==> config.mk <==
export PLATFORM = asap7
export DESIGN_NAME = tiny_prog_loader
export DESIGN_NICKNAME = d
export VERILOG_FILES = /design/src/rtl/tiny_pkg.sv /design/src/rtl/tiny_prog_ram.sv /design/src/rtl/tiny_prog_loader.sv
export SDC_FILE = /design/constraint.sdc
export NUM_CORES = 1
export LEC_CHECK = 0
export BUFFER_PORTS_ARGS = -buffer_cell BUFx3_ASAP7_75t_R
export CAP_MARGIN = 20
export CELL_PAD_IN_SITES_DETAIL_PLACEMENT = 0
export CELL_PAD_IN_SITES_GLOBAL_PLACEMENT = 1
export CORE_ASPECT_RATIO = 1.4
export CORE_MARGIN = 3
export CORE_UTILIZATION = 56
export CORNER = BC
export CTS_CLUSTER_DIAMETER = 10
export DETAILED_ROUTE_END_ITERATION = 12
export PLACE_DENSITY_LB_ADDON = 0.1
export SYNTH_ARGS = -nofsm -noshare
export SYNTH_HDL_FRONTEND = slang
export SYNTH_HIERARCHICAL = 1
export SYNTH_MINIMUM_KEEP_SIZE = 0
export SYNTH_SLANG_ARGS = --single-unit
export TNS_END_PERCENT = 100
==> constraint.sdc <==
# times in ps, capacitances in fF
create_clock -name clock -period 430 [get_ports clock]
set_input_delay 64.5 -clock clock [delete_from_list [all_inputs] [get_ports clock]]
set_output_delay 64.5 -clock clock [all_outputs]
set_load 5 [all_outputs]
==> src/rtl/tiny_pkg.sv <==
// -----------------------------------------------------------------------------
// tiny_pkg
// Shared definitions for the 4-bit tiny processor and its program loader:
//   - loader state enumeration
//   - instruction field widths (INST_W, IMM_W, WORD_W)
//   - opcode constants shared by the processor decoder and program images
//   - modulo-16 checksum accumulate helper
// -----------------------------------------------------------------------------
package tiny_pkg;

    localparam int INST_W = 4;
    localparam int IMM_W  = 4;
    localparam int WORD_W = INST_W + IMM_W;

    // Loader states
    typedef enum logic [2:0] {
        ST_IDLE = 3'd0,
        ST_HI   = 3'd1,
        ST_LO   = 3'd2,
        ST_CSUM = 3'd3,
        ST_DONE = 3'd4,
        ST_ERR  = 3'd5
    } ldr_state_e;

    // Opcodes (INST field, upper nibble of each program word)
    localparam logic [INST_W-1:0] OP_NOP = 4'h0;
    localparam logic [INST_W-1:0] OP_LDI = 4'h1;
    localparam logic [INST_W-1:0] OP_ADD = 4'h2;
    localparam logic [INST_W-1:0] OP_SUB = 4'h3;
    localparam logic [INST_W-1:0] OP_AND = 4'h4;
    localparam logic [INST_W-1:0] OP_OR  = 4'h5;
    localparam logic [INST_W-1:0] OP_XOR = 4'h6;
    localparam logic [INST_W-1:0] OP_OUT = 4'h9;
    localparam logic [INST_W-1:0] OP_JZ  = 4'hE;
    localparam logic [INST_W-1:0] OP_JMP = 4'hF;

    // Checksum accumulate: nibble sum, wraps modulo 16
    function automatic logic [3:0] csum_add(input logic [3:0] acc, input logic [3:0] nib);
        return acc + nib;
    endfunction

endpackage

==> src/rtl/tiny_prog_ram.sv <==
// -----------------------------------------------------------------------------
// tiny_prog_ram
// Program memory: 2^ADDR_W x WORD_W registers, asynchronously cleared to zero,
// one synchronous write port and one combinational read port.
// Ports:
//   clock       rising-edge clock
//   reset_p     asynchronous active-high reset (clears every word)
//   we_i        write enable
//   waddr_i     write address
//   wdata_i     write data
//   raddr_i     read address
//   rdata_o     combinational read data
// -----------------------------------------------------------------------------
module tiny_prog_ram
    import tiny_pkg::*;
#(
    parameter int ADDR_W = 4
) (
    input  logic              clock,
    input  logic              reset_p,
    input  logic              we_i,
    input  logic [ADDR_W-1:0] waddr_i,
    input  logic [WORD_W-1:0] wdata_i,
    input  logic [ADDR_W-1:0] raddr_i,
    output logic [WORD_W-1:0] rdata_o
);

    localparam int DEPTH = 1 << ADDR_W;

    logic [WORD_W-1:0] mem_q [DEPTH];

    // Storage array: cleared on reset, written one word per accepted low nibble
    always_ff @(posedge clock or posedge reset_p) begin
        if (reset_p) begin
            for (int i = 0; i < DEPTH; i++) begin
                mem_q[i] <= 8'h00;
            end
        end else if (we_i) begin
            mem_q[waddr_i] <= wdata_i;
        end
    end

    assign rdata_o = mem_q[raddr_i];

endmodule

==> src/rtl/tiny_prog_loader.sv <==
// -----------------------------------------------------------------------------
// tiny_prog_loader
// Receives a program image as a nibble stream (high nibble of each word first),
// writes it into tiny_prog_ram, optionally checks a trailing modulo-16 nibble
// checksum, then releases the processor via cpu_run.
// Ports:
//   clock, reset_p      clock and asynchronous active-high reset
//   load_start          single-cycle request to begin/restart a load
//   in_valid/in_data    nibble stream input
//   in_ready            loader accepts a nibble this cycle
//   cpu_addr/cpu_data   processor instruction fetch port (combinational read)
//   cpu_run             processor may run (its reset is !cpu_run | reset_p)
//   busy                load in progress
//   load_done/load_err  result level of the last load
// -----------------------------------------------------------------------------
module tiny_prog_loader
    import tiny_pkg::*;
#(
    parameter int ADDR_W  = 4,
    parameter bit CSUM_EN = 1'b1
) (
    input  logic              clock,
    input  logic              reset_p,
    input  logic              load_start,
    input  logic              in_valid,
    input  logic [3:0]        in_data,
    output logic              in_ready,
    input  logic [ADDR_W-1:0] cpu_addr,
    output logic [WORD_W-1:0] cpu_data,
    output logic              cpu_run,
    output logic              busy,
    output logic              load_done,
    output logic              load_err
);

    localparam logic [ADDR_W-1:0] ADDR_MAX = {ADDR_W{1'b1}};

    ldr_state_e        state_q, state_d;
    logic [ADDR_W-1:0] addr_q,  addr_d;
    logic [3:0]        sum_q,   sum_d;
    logic [3:0]        hi_q,    hi_d;
    logic              we_s;
    logic              accept_s;

    // Status outputs depend on the registered state only
    assign in_ready  = (state_q == ST_HI) || (state_q == ST_LO) || (state_q == ST_CSUM);
    assign busy      = in_ready;
    assign cpu_run   = (state_q == ST_DONE);
    assign load_done = (state_q == ST_DONE);
    assign load_err  = (state_q == ST_ERR);
    assign accept_s  = in_valid && in_ready;

    // Loader state, address counter, running checksum and buffered high nibble
    always_ff @(posedge clock or posedge reset_p) begin
        if (reset_p) begin
            state_q <= ST_IDLE;
            addr_q  <= '0;
            sum_q   <= 4'h0;
            hi_q    <= 4'h0;
        end else begin
            state_q <= state_d;
            addr_q  <= addr_d;
            sum_q   <= sum_d;
            hi_q    <= hi_d;
        end
    end

    // Next-state logic; load_start overrides any accept in the same cycle
    always_comb begin
        state_d = state_q;
        addr_d  = addr_q;
        sum_d   = sum_q;
        hi_d    = hi_q;
        we_s    = 1'b0;
        if (load_start) begin
            state_d = ST_HI;
            addr_d  = '0;
            sum_d   = 4'h0;
        end else begin
            case (state_q)
                ST_IDLE: begin
                    state_d = ST_IDLE;
                end
                ST_HI: begin
                    if (accept_s) begin
                        hi_d    = in_data;
                        sum_d   = csum_add(sum_q, in_data);
                        state_d = ST_LO;
                    end else begin
                        state_d = ST_HI;
                    end
                end
                ST_LO: begin
                    if (accept_s) begin
                        we_s  = 1'b1;
                        sum_d = csum_add(sum_q, in_data);
                        // Last word is the only exit; the counter never wraps
                        if (addr_q == ADDR_MAX) begin
                            if (CSUM_EN) begin
                                state_d = ST_CSUM;
                            end else begin
                                state_d = ST_DONE;
                            end
                        end else begin
                            addr_d  = addr_q + {{(ADDR_W-1){1'b0}}, 1'b1};
                            state_d = ST_HI;
                        end
                    end else begin
                        state_d = ST_LO;
                    end
                end
                ST_CSUM: begin
                    if (accept_s) begin
                        if (in_data == sum_q) begin
                            state_d = ST_DONE;
                        end else begin
                            state_d = ST_ERR;
                        end
                    end else begin
                        state_d = ST_CSUM;
                    end
                end
                ST_DONE: begin
                    state_d = ST_DONE;
                end
                ST_ERR: begin
                    state_d = ST_ERR;
                end
                default: begin
                    state_d = ST_IDLE;
                end
            endcase
        end
    end

    tiny_prog_ram #(
        .ADDR_W (ADDR_W)
    ) u_ram (
        .clock   (clock),
        .reset_p (reset_p),
        .we_i    (we_s),
        .waddr_i (addr_q),
        .wdata_i ({hi_q, in_data}),
        .raddr_i (cpu_addr),
        .rdata_o (cpu_data)
    );

endmodule

==> impl_metrics.toml, run 1 <==
[synthesis]
yosysWarningCount = 33
yosysUniqueCellTypes = 38
netlist_area_um2 = 117
seq_area_frac_synth = 0.465
synth-async-reset-ratio = 1.00
syn-instance-count = 796
synthFlopType = "DFFASRHQNx1"
postSynthAreaPerCell_um2 = 0.146
ys_ff_latch = 143

[timing]
slew_viol_final = 0
finalCritPeriodShare = 0.755
min_period_ps = 325
whs_ps = 11.3
rsz0062_at_grt = "no"
layout_setup_ws_ps = 105
tightestPinTransition_ps = 159
maxSlewHeadroom = 0.504
fin_skew_ps = 3.53
setup_viol = 0
setup_tns_ps = 0
finalHoldViolations = 0
max_freq_ghz = 3.08

[critical_path]
critPathMaxStageDelay_ps = 44
arrival_ps = 260
crit_type = "input pin to output pin"
cp_max_fo = 42
endpoint_kind = "output pin"
path_cells = "BUFx3 > BUFx6f > NAND2x1 > OA211x2 > OA33x2 > AND2x2 > BUFx3"
cp-start-kind = "input pin"
slowest_stage = "BUFx3"
cp_top_family = "buffers and inverters"
required_ps = 366
crit_top_cell = "BUFx3"
worst-path-buf-inv = 3

[pwr]
power_mw = 1.13
power_density_nw_per_um2 = 8990
peakVddDrop_uv = 4040
leakage_nw = 73.4

[clock_tree]
clk_latency_ps = 63
cts_num_sinks = 143
root_buffer = "BUFx4"
postCtsHoldBufs = 0
htreeDepth = 4
cts_buffers = 17
cts_max_path_buffers = 2
cts_resized = 0
cts.clk_slew.worst_paths_ps = 12
cts_setup_buffers = 0
cts_tree = "built"

[placement]
pre_cts_ws_ps = 111
dpl.hpwl_um = 1540
gp_congestion = 0.567
io_buffers = 24

[global_routing]
grt_max_degree = 82
grt_pass1_wl_um = 3610
overflow = 0
grt_pass1_vias = 6751
grt_usage = 0.0671

[floorplanning]
start_util = 0.573
die_w_um = 18.2
io_pins = 25
rows = 62
die_area_um2 = 420
coreArea_um2 = 203
die_h_um = 23.1

[worst_hold_path]
min_path_type = "input pin to flop"

[drt]
wl_per_cell_um = 2.19
drt-initial-drc-count = 225
drc_errors = 0
ant_nets = 0
drt_pre_antenna_iters = 4
viasPerCell = 7.05
dr_total_vias = 7414
wl_um = 2300

[flow_run]
maxCapViolCount = 0

[layout]
layout-area-overhead-vs-synth_pct = 8.18
final_nets = 928
diodes = 0
final_layout_size_suffix_gt1_frac = 0.339

[outcome]
status = "finished clean"
cells in the mapped netlist (10+ instances only):
library cell    n  area share
DFFASRHQNx1   143        0.47
OR4x1          10      0.0088
OA21x2        135        0.12
BUFx2          24       0.015
INVx1          81       0.030
NAND2x1       202        0.15
BUFx6f         27       0.034
OA33x2         16       0.020
AND2x2         15       0.011
BUFx3          11      0.0083
OA211x2        65       0.065
placed cells by master, fill, tap and decap left out, types with 5 or more instances in the layout:
master / synthesis / layout
AND3x1: 5 / 5
OR5x1: 6 / 6
BUFx3: 11 / 26
OA211x2: 65 / 65
AND2x2: 15 / 15
NAND2x1: 202 / 202
INVx3: 1 / 5
XNOR2x2: 5 / 5
OR4x1: 10 / 10
DFFASRHQNx1: 143 / 143
OA21x2: 135 / 135
OA33x2: 16 / 16
INVx5: 1 / 6
BUFx10: 0 / 16
OR3x1: 6 / 6
TIEHIx1: 2 / 143
INVx1: 81 / 80
flip-flops by register name, summed over array words and instances (netlist names):
signal       cells
u_ram/mem_q    128
addr_q           4
hi_q             4
sum_q            4
state_q          3
path summary, 6_finish.rpt:
path | end | slack (ps) | cells past startpoint | startpoint
min reg2reg | sum_q[3]$_DFFE_PP0P_ | 41 | 1 | sum_q[3]$_DFFE_PP0P_
max | cpu_data[1] | 105 | 7 | cpu_addr[1]
min | addr_q[3]$_DFFE_PP0P_ | 11 | 2 | load_start
max reg2reg | u_ram/mem_q[63]$_DFFE_PP0P_ | 113 | 7 | state_q[0]$_DFF_PP0_
max in group asynchronous | u_ram/mem_q[43]$_DFFE_PP0P_ | 310 | 3 | reset_p
min in group asynchronous | u_ram/mem_q[64]$_DFFE_PP0P_ | 16 | 2 | reset_p
per-layer routing:
metal	global-route usage	up-vias	routed length (um)
M3	0.141	399	1220
M6	0	0	0
M7	0	-	0
M2	0.146	4265	825
M5	0.0162	0	41
M1	-	2719	-
M4	0.0216	31	218
report_power, final:
part	switching [mW]	internal [mW]	total, mW	leakage [nW]
Combinational	0.103	0.0695	0.173	50.5
Clock	0.225	0.267	0.492	4.55
Sequential	0.0165	0.452	0.469	18.3
kinds of logic after synthesis:
family / Yosys count / synth area share
and+or+nand+nor: 257 / 0.199
AOI/OAI and AO/OA: 226 / 0.213
buffers and inverters: 158 / 0.106
DFF: 143 / 0.465
xor gates and xnor gates: 8 / 0.0114
adders and majority gates: 2 / 0.00350
other: 2 / 0.000751
area by class of cell:
| type | count | area, um^2 |
|---|---|---|
| Fill cell | 1129 | 77.3 |
| Sequential cell | 143 | 54.2 |
| Multi-Input combinational cell | 493 | 49.8 |
| Tie cell | 143 | 6.25 |
| Inverter | 87 | 4.01 |
| Clock buffer | 19 | 3.78 |
| Tap cell | 124 | 3.62 |
| Timing Repair Buffer | 29 | 2.71 |
| Clock inverter | 13 | 1.66 |
stage by stage:
step	std cells	util	instance area, um^2
2_1_floorplan	937	-	123
3_3_place_gp	1019	0.593	121
3_5_place_dp	1019	0.593	121
4_1_cts	1051	0.620	126
5_1_grt	1051	0.620	126
6_report	1051	0.620	126
Power figures use the tool's default switching activity.
==> run 2, diff against run 1 <==
--- a/config.mk
+++ b/config.mk
@@ -11,7 +11,7 @@
 export CELL_PAD_IN_SITES_GLOBAL_PLACEMENT = 1
 export CORE_ASPECT_RATIO = 1.4
 export CORE_MARGIN = 3
-export CORE_UTILIZATION = 56
+export CORE_UTILIZATION = 52
 export CORNER = BC
 export CTS_CLUSTER_DIAMETER = 10
 export DETAILED_ROUTE_END_ITERATION = 12
==> constraint.sdc (replaced) <==
# times in ps, capacitances in fF
create_clock -name clock -period 317 [get_ports clock]
set_input_delay 47.55 -clock clock [delete_from_list [all_inputs] [get_ports clock]]
set_output_delay 47.55 -clock clock [all_outputs]
set_load 5 [all_outputs]
==> impl_metrics.toml, run 2 (synthesis gave the netlist of run 1 again) <==
[drt]
wl_um = 2330
routed-wl-m3_um = 1230
drt_pre_antenna_iters = 4
dr_wl_m4_um = 178
dr_total_vias = 7483
ant_nets = 0
drc_errors = 0
viasPerCell = 6.98
drt-m2-wl_um = 865
drt-initial-drc-count = 213
wl_per_cell_um = 2.17

[global_routing]
grt_usage = 0.0641
grt_pass1_wl_um = 3650
overflow = 0
grt_max_degree = 57
grt_pass1_vias = 6767

[pwr]
p_switching_mw = 0.442
internal-power_mw = 1.09
switching_share = 0.288
peakVddDrop_uv = 4300
power_density_nw_per_um2 = 12000
leakage_nw = 75.5
clock_power_share = 0.426
combPwrFrac = 0.161
pwr-share-seq = 0.413

[clock_tree]
cts_tree = "built"
cts_buffers = 17
cts.clk_slew.worst_paths_ps = 14
htreeDepth = 4
cts_max_path_buffers = 2
clk_latency_ps = 64
cts_setup_buffers = 0
cts_num_sinks = 143
postCtsHoldBufs = 1
cts_resized = 0
root_buffer = "BUFx4"

[floorplanning]
coreArea_um2 = 217
start_util = 0.536
die_area_um2 = 442
io_pins = 25
die_w_um = 18.7
die_h_um = 23.7
rows = 64

[timing]
tightestPinTransition_ps = 146
rsz0062_at_grt = "no"
max_freq_ghz = 3.65
setup_viol = 0
finalHoldViolations = 0
setup_tns_ps = 0
slew_viol_final = 0
whs_ps = 4.60
maxSlewHeadroom = 0.543
finalCritPeriodShare = 0.865
fin_skew_ps = 4.28
min_period_ps = 274
layout_setup_ws_ps = 42.9

[placement]
dpl.hpwl_um = 1570
place_inst = 1040
gp_congestion = 0.570
pre_cts_ws_ps = 45.2
io_buffers = 24

[layout]
regMostFlops = "u_ram/mem_q"
final_nets = 946
fin_cells = 1072
final_common_cell = "NAND2x1"
diodes = 0
largest_register_ffs = 128
final_layout_size_suffix_gt1_frac = 0.351
final_cell_mix = "202 x NAND2x1, 143 x DFFASRHQNx1, 143 x TIEHIx1, 135 x OA21x2, 80 x INVx1"
layout-area-overhead-vs-synth_pct = 9.31

[critical_path]
reg2reg_depth = 7
required_ps = 364
crit_type = "flop to flop"
arrival_ps = 321
slowest_stage = "OR4x1"
critPathMaxStageDelay_ps = 65
r2r_slack_ps = 43
reg2reg_to = "u_ram/mem_q[77]$_DFFE_PP0P_"
cp_max_fo = 16
cp-start-kind = "flop"
endpoint_kind = "flop"
path_cells = "NAND2x1 > OR3x2 > NOR2x1 > NAND2x2 > OR4x1 > NAND2x1 > OA21x2"
crit_top_cell = "NAND2x1"
rr_startpoint = "state_q[2]$_DFF_PP0_"
startpoint = "state_q[2]$_DFF_PP0_"

[worst_hold_path]
min_path_type = "input pin to asynchronous set/reset pin"

[flow_run]
maxCapViolCount = 0

[outcome]
status = "finished clean"
run 2: cell types whose count changed in the layout (fill, tap and decap cells not counted), sizes merged:
cell	delta
CKINVDC	-2
INV	-2
BUF	+21
run 2: worst max path at each step:
| stage | to | slack (ps) | cells past startpoint |
|---|---|---|---|
| 3_5_place_dp | u_ram/mem_q[30]$_DFFE_PP0P_ | 45 | 8 |
| 6_report | u_ram/mem_q[77]$_DFFE_PP0P_ | 43 | 7 |
| 2_1_floorplan | u_ram/mem_q[0]$_DFFE_PP0P_ | 31 | 1 |
| 5_1_grt | u_ram/mem_q[29]$_DFFE_PP0P_ | 35 | 7 |
| 3_3_place_gp | u_ram/mem_q[77]$_DFFE_PP0P_ | 49 | 8 |
| 4_1_cts | u_ram/mem_q[77]$_DFFE_PP0P_ | 46 | 7 |
run 2: critical path: cells and delay by family, from the launching register on:
kind	cells	cell delay [ps]
flip-flops	1	57
AND/OR/NAND/NOR	6	176
AO/OA/AOI/OAI	1	18
run 2: through the flow:
| stage | utilization | power, mW | instance area, um^2 |
|---|---|---|---|
| 2_1_floorplan | - | 0.864 | 123 |
| 3_3_place_gp | 0.563 | 0.889 | 122 |
| 3_5_place_dp | 0.563 | 0.892 | 122 |
| 5_1_grt | 0.586 | 1.57 | 127 |
| 4_1_cts | 0.586 | 1.54 | 127 |
| 6_report | 0.586 | 1.53 | 127 |
run 2: routing by layer:
| metal | vias to the layer above | share of wire | global-route usage |
|---|---|---|---|
| M1 | 2753 | - | - |
| M2 | 4302 | 0.37 | 0.138 |
| M3 | 373 | 0.53 | 0.137 |
| M4 | 51 | 0.077 | 0.0183 |
| M5 | 2 | 0.021 | 0.0150 |
| M6 | 2 | 0 | 0 |
| M7 | - | 0.00043 | 0 |
run 2: power by group through the flow:
stage	Combinational, mW	Sequential (mW)	Clock (mW)
floorplan	0.212	0.652	0
finish	0.246	0.633	0.653
CTS	0.246	0.633	0.661
global placement	0.244	0.646	0
global route	0.258	0.634	0.683
detailed placement	0.245	0.646	0
run 2: layout make-up:
cell class	instances	area, um^2
clock inverters	9	0.700
inverters	87	4.01
clock buffers	22	4.20
multi-input cells	493	49.8
flip-flops and latches	143	54.2
well taps	128	3.73
repair buffers	47	4.45
fillers	1159	90.1
tie cells	143	6.25
==> run 3, diff against run 2 <==
--- a/config.mk
+++ b/config.mk
@@ -8,14 +8,14 @@
 export BUFFER_PORTS_ARGS = -buffer_cell BUFx3_ASAP7_75t_R
 export CAP_MARGIN = 20
 export CELL_PAD_IN_SITES_DETAIL_PLACEMENT = 0
-export CELL_PAD_IN_SITES_GLOBAL_PLACEMENT = 1
+export CELL_PAD_IN_SITES_GLOBAL_PLACEMENT = 2
 export CORE_ASPECT_RATIO = 1.4
 export CORE_MARGIN = 3
-export CORE_UTILIZATION = 52
+export CORE_UTILIZATION = 44
 export CORNER = BC
 export CTS_CLUSTER_DIAMETER = 10
 export DETAILED_ROUTE_END_ITERATION = 12
-export PLACE_DENSITY_LB_ADDON = 0.1
+export PLACE_DENSITY = 0.86
 export SYNTH_ARGS = -nofsm -noshare
 export SYNTH_HDL_FRONTEND = slang
 export SYNTH_HIERARCHICAL = 1
==> impl_metrics.toml, run 3 (synthesis gave the netlist of run 1 again) <==
[timing]
slew_viol_final = 0
tightestPinTransition_ps = 115
min_period_ps = 272
setup_viol = 0
max_freq_ghz = 3.67
maxSlewHeadroom = 0.640
finalHoldViolations = 0
finalCritPeriodShare = 0.859
rsz0062_at_grt = "no"
setup_tns_ps = 0
fin_skew_ps = 3.77

[clock_tree]
postCtsHoldBufs = 2
cts_num_sinks = 143
clk_latency_ps = 63
cts_buffers = 17
htreeDepth = 4
cts_resized = 0
cts_tree = "built"
root_buffer = "BUFx4"
cts.clk_slew.worst_paths_ps = 13
cts_setup_buffers = 0
cts_max_path_buffers = 2

[critical_path]
crit_type = "input pin to output pin"
cp_max_fo = 35
cp-start-kind = "input pin"
slowest_stage = "BUFx6f"
crit_top_cell = "BUFx3"
endpoint = "cpu_data[2]"
required_ps = 269
critPathMaxStageDelay_ps = 30
endpoint_kind = "output pin"
startpoint = "cpu_addr[1]"
arrival_ps = 225
reg2reg_to = "u_ram/mem_q[23]$_DFFE_PP0P_"
rr_startpoint = "state_q[0]$_DFF_PP0_"
reg2reg_depth = 7
r2r_slack_ps = 50
path_cells = "BUFx3 > BUFx6f > NAND2x1 > OA211x2 > OA33x2 > AND2x2 > BUFx3"

[global_routing]
grt_pass1_wl_um = 3640
grt_max_degree = 53
grt_usage = 0.0575
overflow = 0
grt_pass1_vias = 6543

[layout]
regMostFlops = "u_ram/mem_q"
final_common_cell = "NAND2x1"
fin_util = 0.495
nFillCells = 1422
largest_register_ffs = 128
final_area_um2 = 128
final_layout_size_suffix_gt1_frac = 0.353
diodes = 0
layout-area-overhead-vs-synth_pct = 10.0
final_nets = 949
final_cell_mix = "202 x NAND2x1, 143 x DFFASRHQNx1, 143 x TIEHIx1, 135 x OA21x2, 80 x INVx1"

[placement]
dpl.hpwl_um = 1570
dpl_cell_area_um2 = 123
gp_congestion = 0.536
io_buffers = 24

[drt]
wl_um = 2380
drt_pre_antenna_iters = 4
drt-initial-drc-count = 167
viasPerCell = 6.84
dr_total_vias = 7445
drc_errors = 0
dr_wl_m4_um = 167
top_layer_used = "M5"
routed-wl-m3_um = 1240
drt-m2-wl_um = 939
wl_per_cell_um = 2.19
ant_nets = 0

[floorplanning]
die_h_um = 25.3
io_pins = 25
start_util = 0.449
coreArea_um2 = 259
die_area_um2 = 499
die_w_um = 19.8
rows = 70

[worst_hold_path]
min_path_type = "input pin to asynchronous set/reset pin"

[pwr]
pwr-share-seq = 0.406
internal-power_mw = 1.10
power_density_nw_per_um2 = 12100
switching_share = 0.297
clock_power_share = 0.435
peakVddDrop_uv = 3960
combPwrFrac = 0.159
leakage_nw = 76.5
p_switching_mw = 0.462

[outcome]
status = "finished clean"

[flow_run]
maxCapViolCount = 0
## run 3: worst min-delay path by stage
| stage | startpoint | to | slack [ps] |
|---|---|---|---|
| 6_report | reset_p | u_ram/mem_q[91]$_DFFE_PP0P_ | 7 |
| 5_1_grt | reset_p | u_ram/mem_q[91]$_DFFE_PP0P_ | 4 |
| 2_1_floorplan | sum_q[3]$_DFFE_PP0P_ | sum_q[3]$_DFFE_PP0P_ | 39 |
| 4_1_cts | load_start | addr_q[3]$_DFFE_PP0P_ | 4 |
| 3_5_place_dp | sum_q[3]$_DFFE_PP0P_ | sum_q[3]$_DFFE_PP0P_ | 40 |
| 3_3_place_gp | sum_q[3]$_DFFE_PP0P_ | sum_q[3]$_DFFE_PP0P_ | 40 |
## run 3: per-stage QoR
step	std cells	total power, mW	setup WS, ps	hold WS [ps]
floorplan	937	0.864	31.4	38.5
global placement	1054	0.893	47.6	39.9
detailed placement	1054	0.893	45.3	40.5
CTS	1088	1.56	50.7	3.86
global route	1088	1.60	41.8	3.86
finish	1088	1.56	44.5	6.67
## run 3: final cells by class
type,instances,area (um^2),share of cell area
clock buffer,21,4.14,0.0323
tie,143,6.25,0.0488
tap,140,4.08,0.0318
inverter,87,4.01,0.0313
timing repair buffer,50,4.75,0.0371
multi-input combinational,493,49.8,0.388
clock inverter,11,0.948,0.00739
sequential,143,54.2,0.423
## run 3: critical path: cells and delay by family
family                 cells  cell delay (ps)
buffers and inverters      3               73
AOI/OAI and AO/OA          2               56
and+or+nand+nor            2               25
## run 3: metal layers
metal,GRT usage,vias up
M7,0,-
M6,0,0
M5,0.0128,0
M4,0.0156,20
M3,0.120,327
M2,0.129,4337
M1,-,2761
## run 3: power groups by stage
stage          clock [mW]  sequential [mW]  combinational, mW
2_1_floorplan           0            0.652              0.212
3_3_place_gp            0            0.645              0.248
3_5_place_dp            0            0.645              0.248
4_1_cts             0.684            0.632              0.249
5_1_grt             0.705            0.633              0.260
6_report            0.677            0.632              0.248
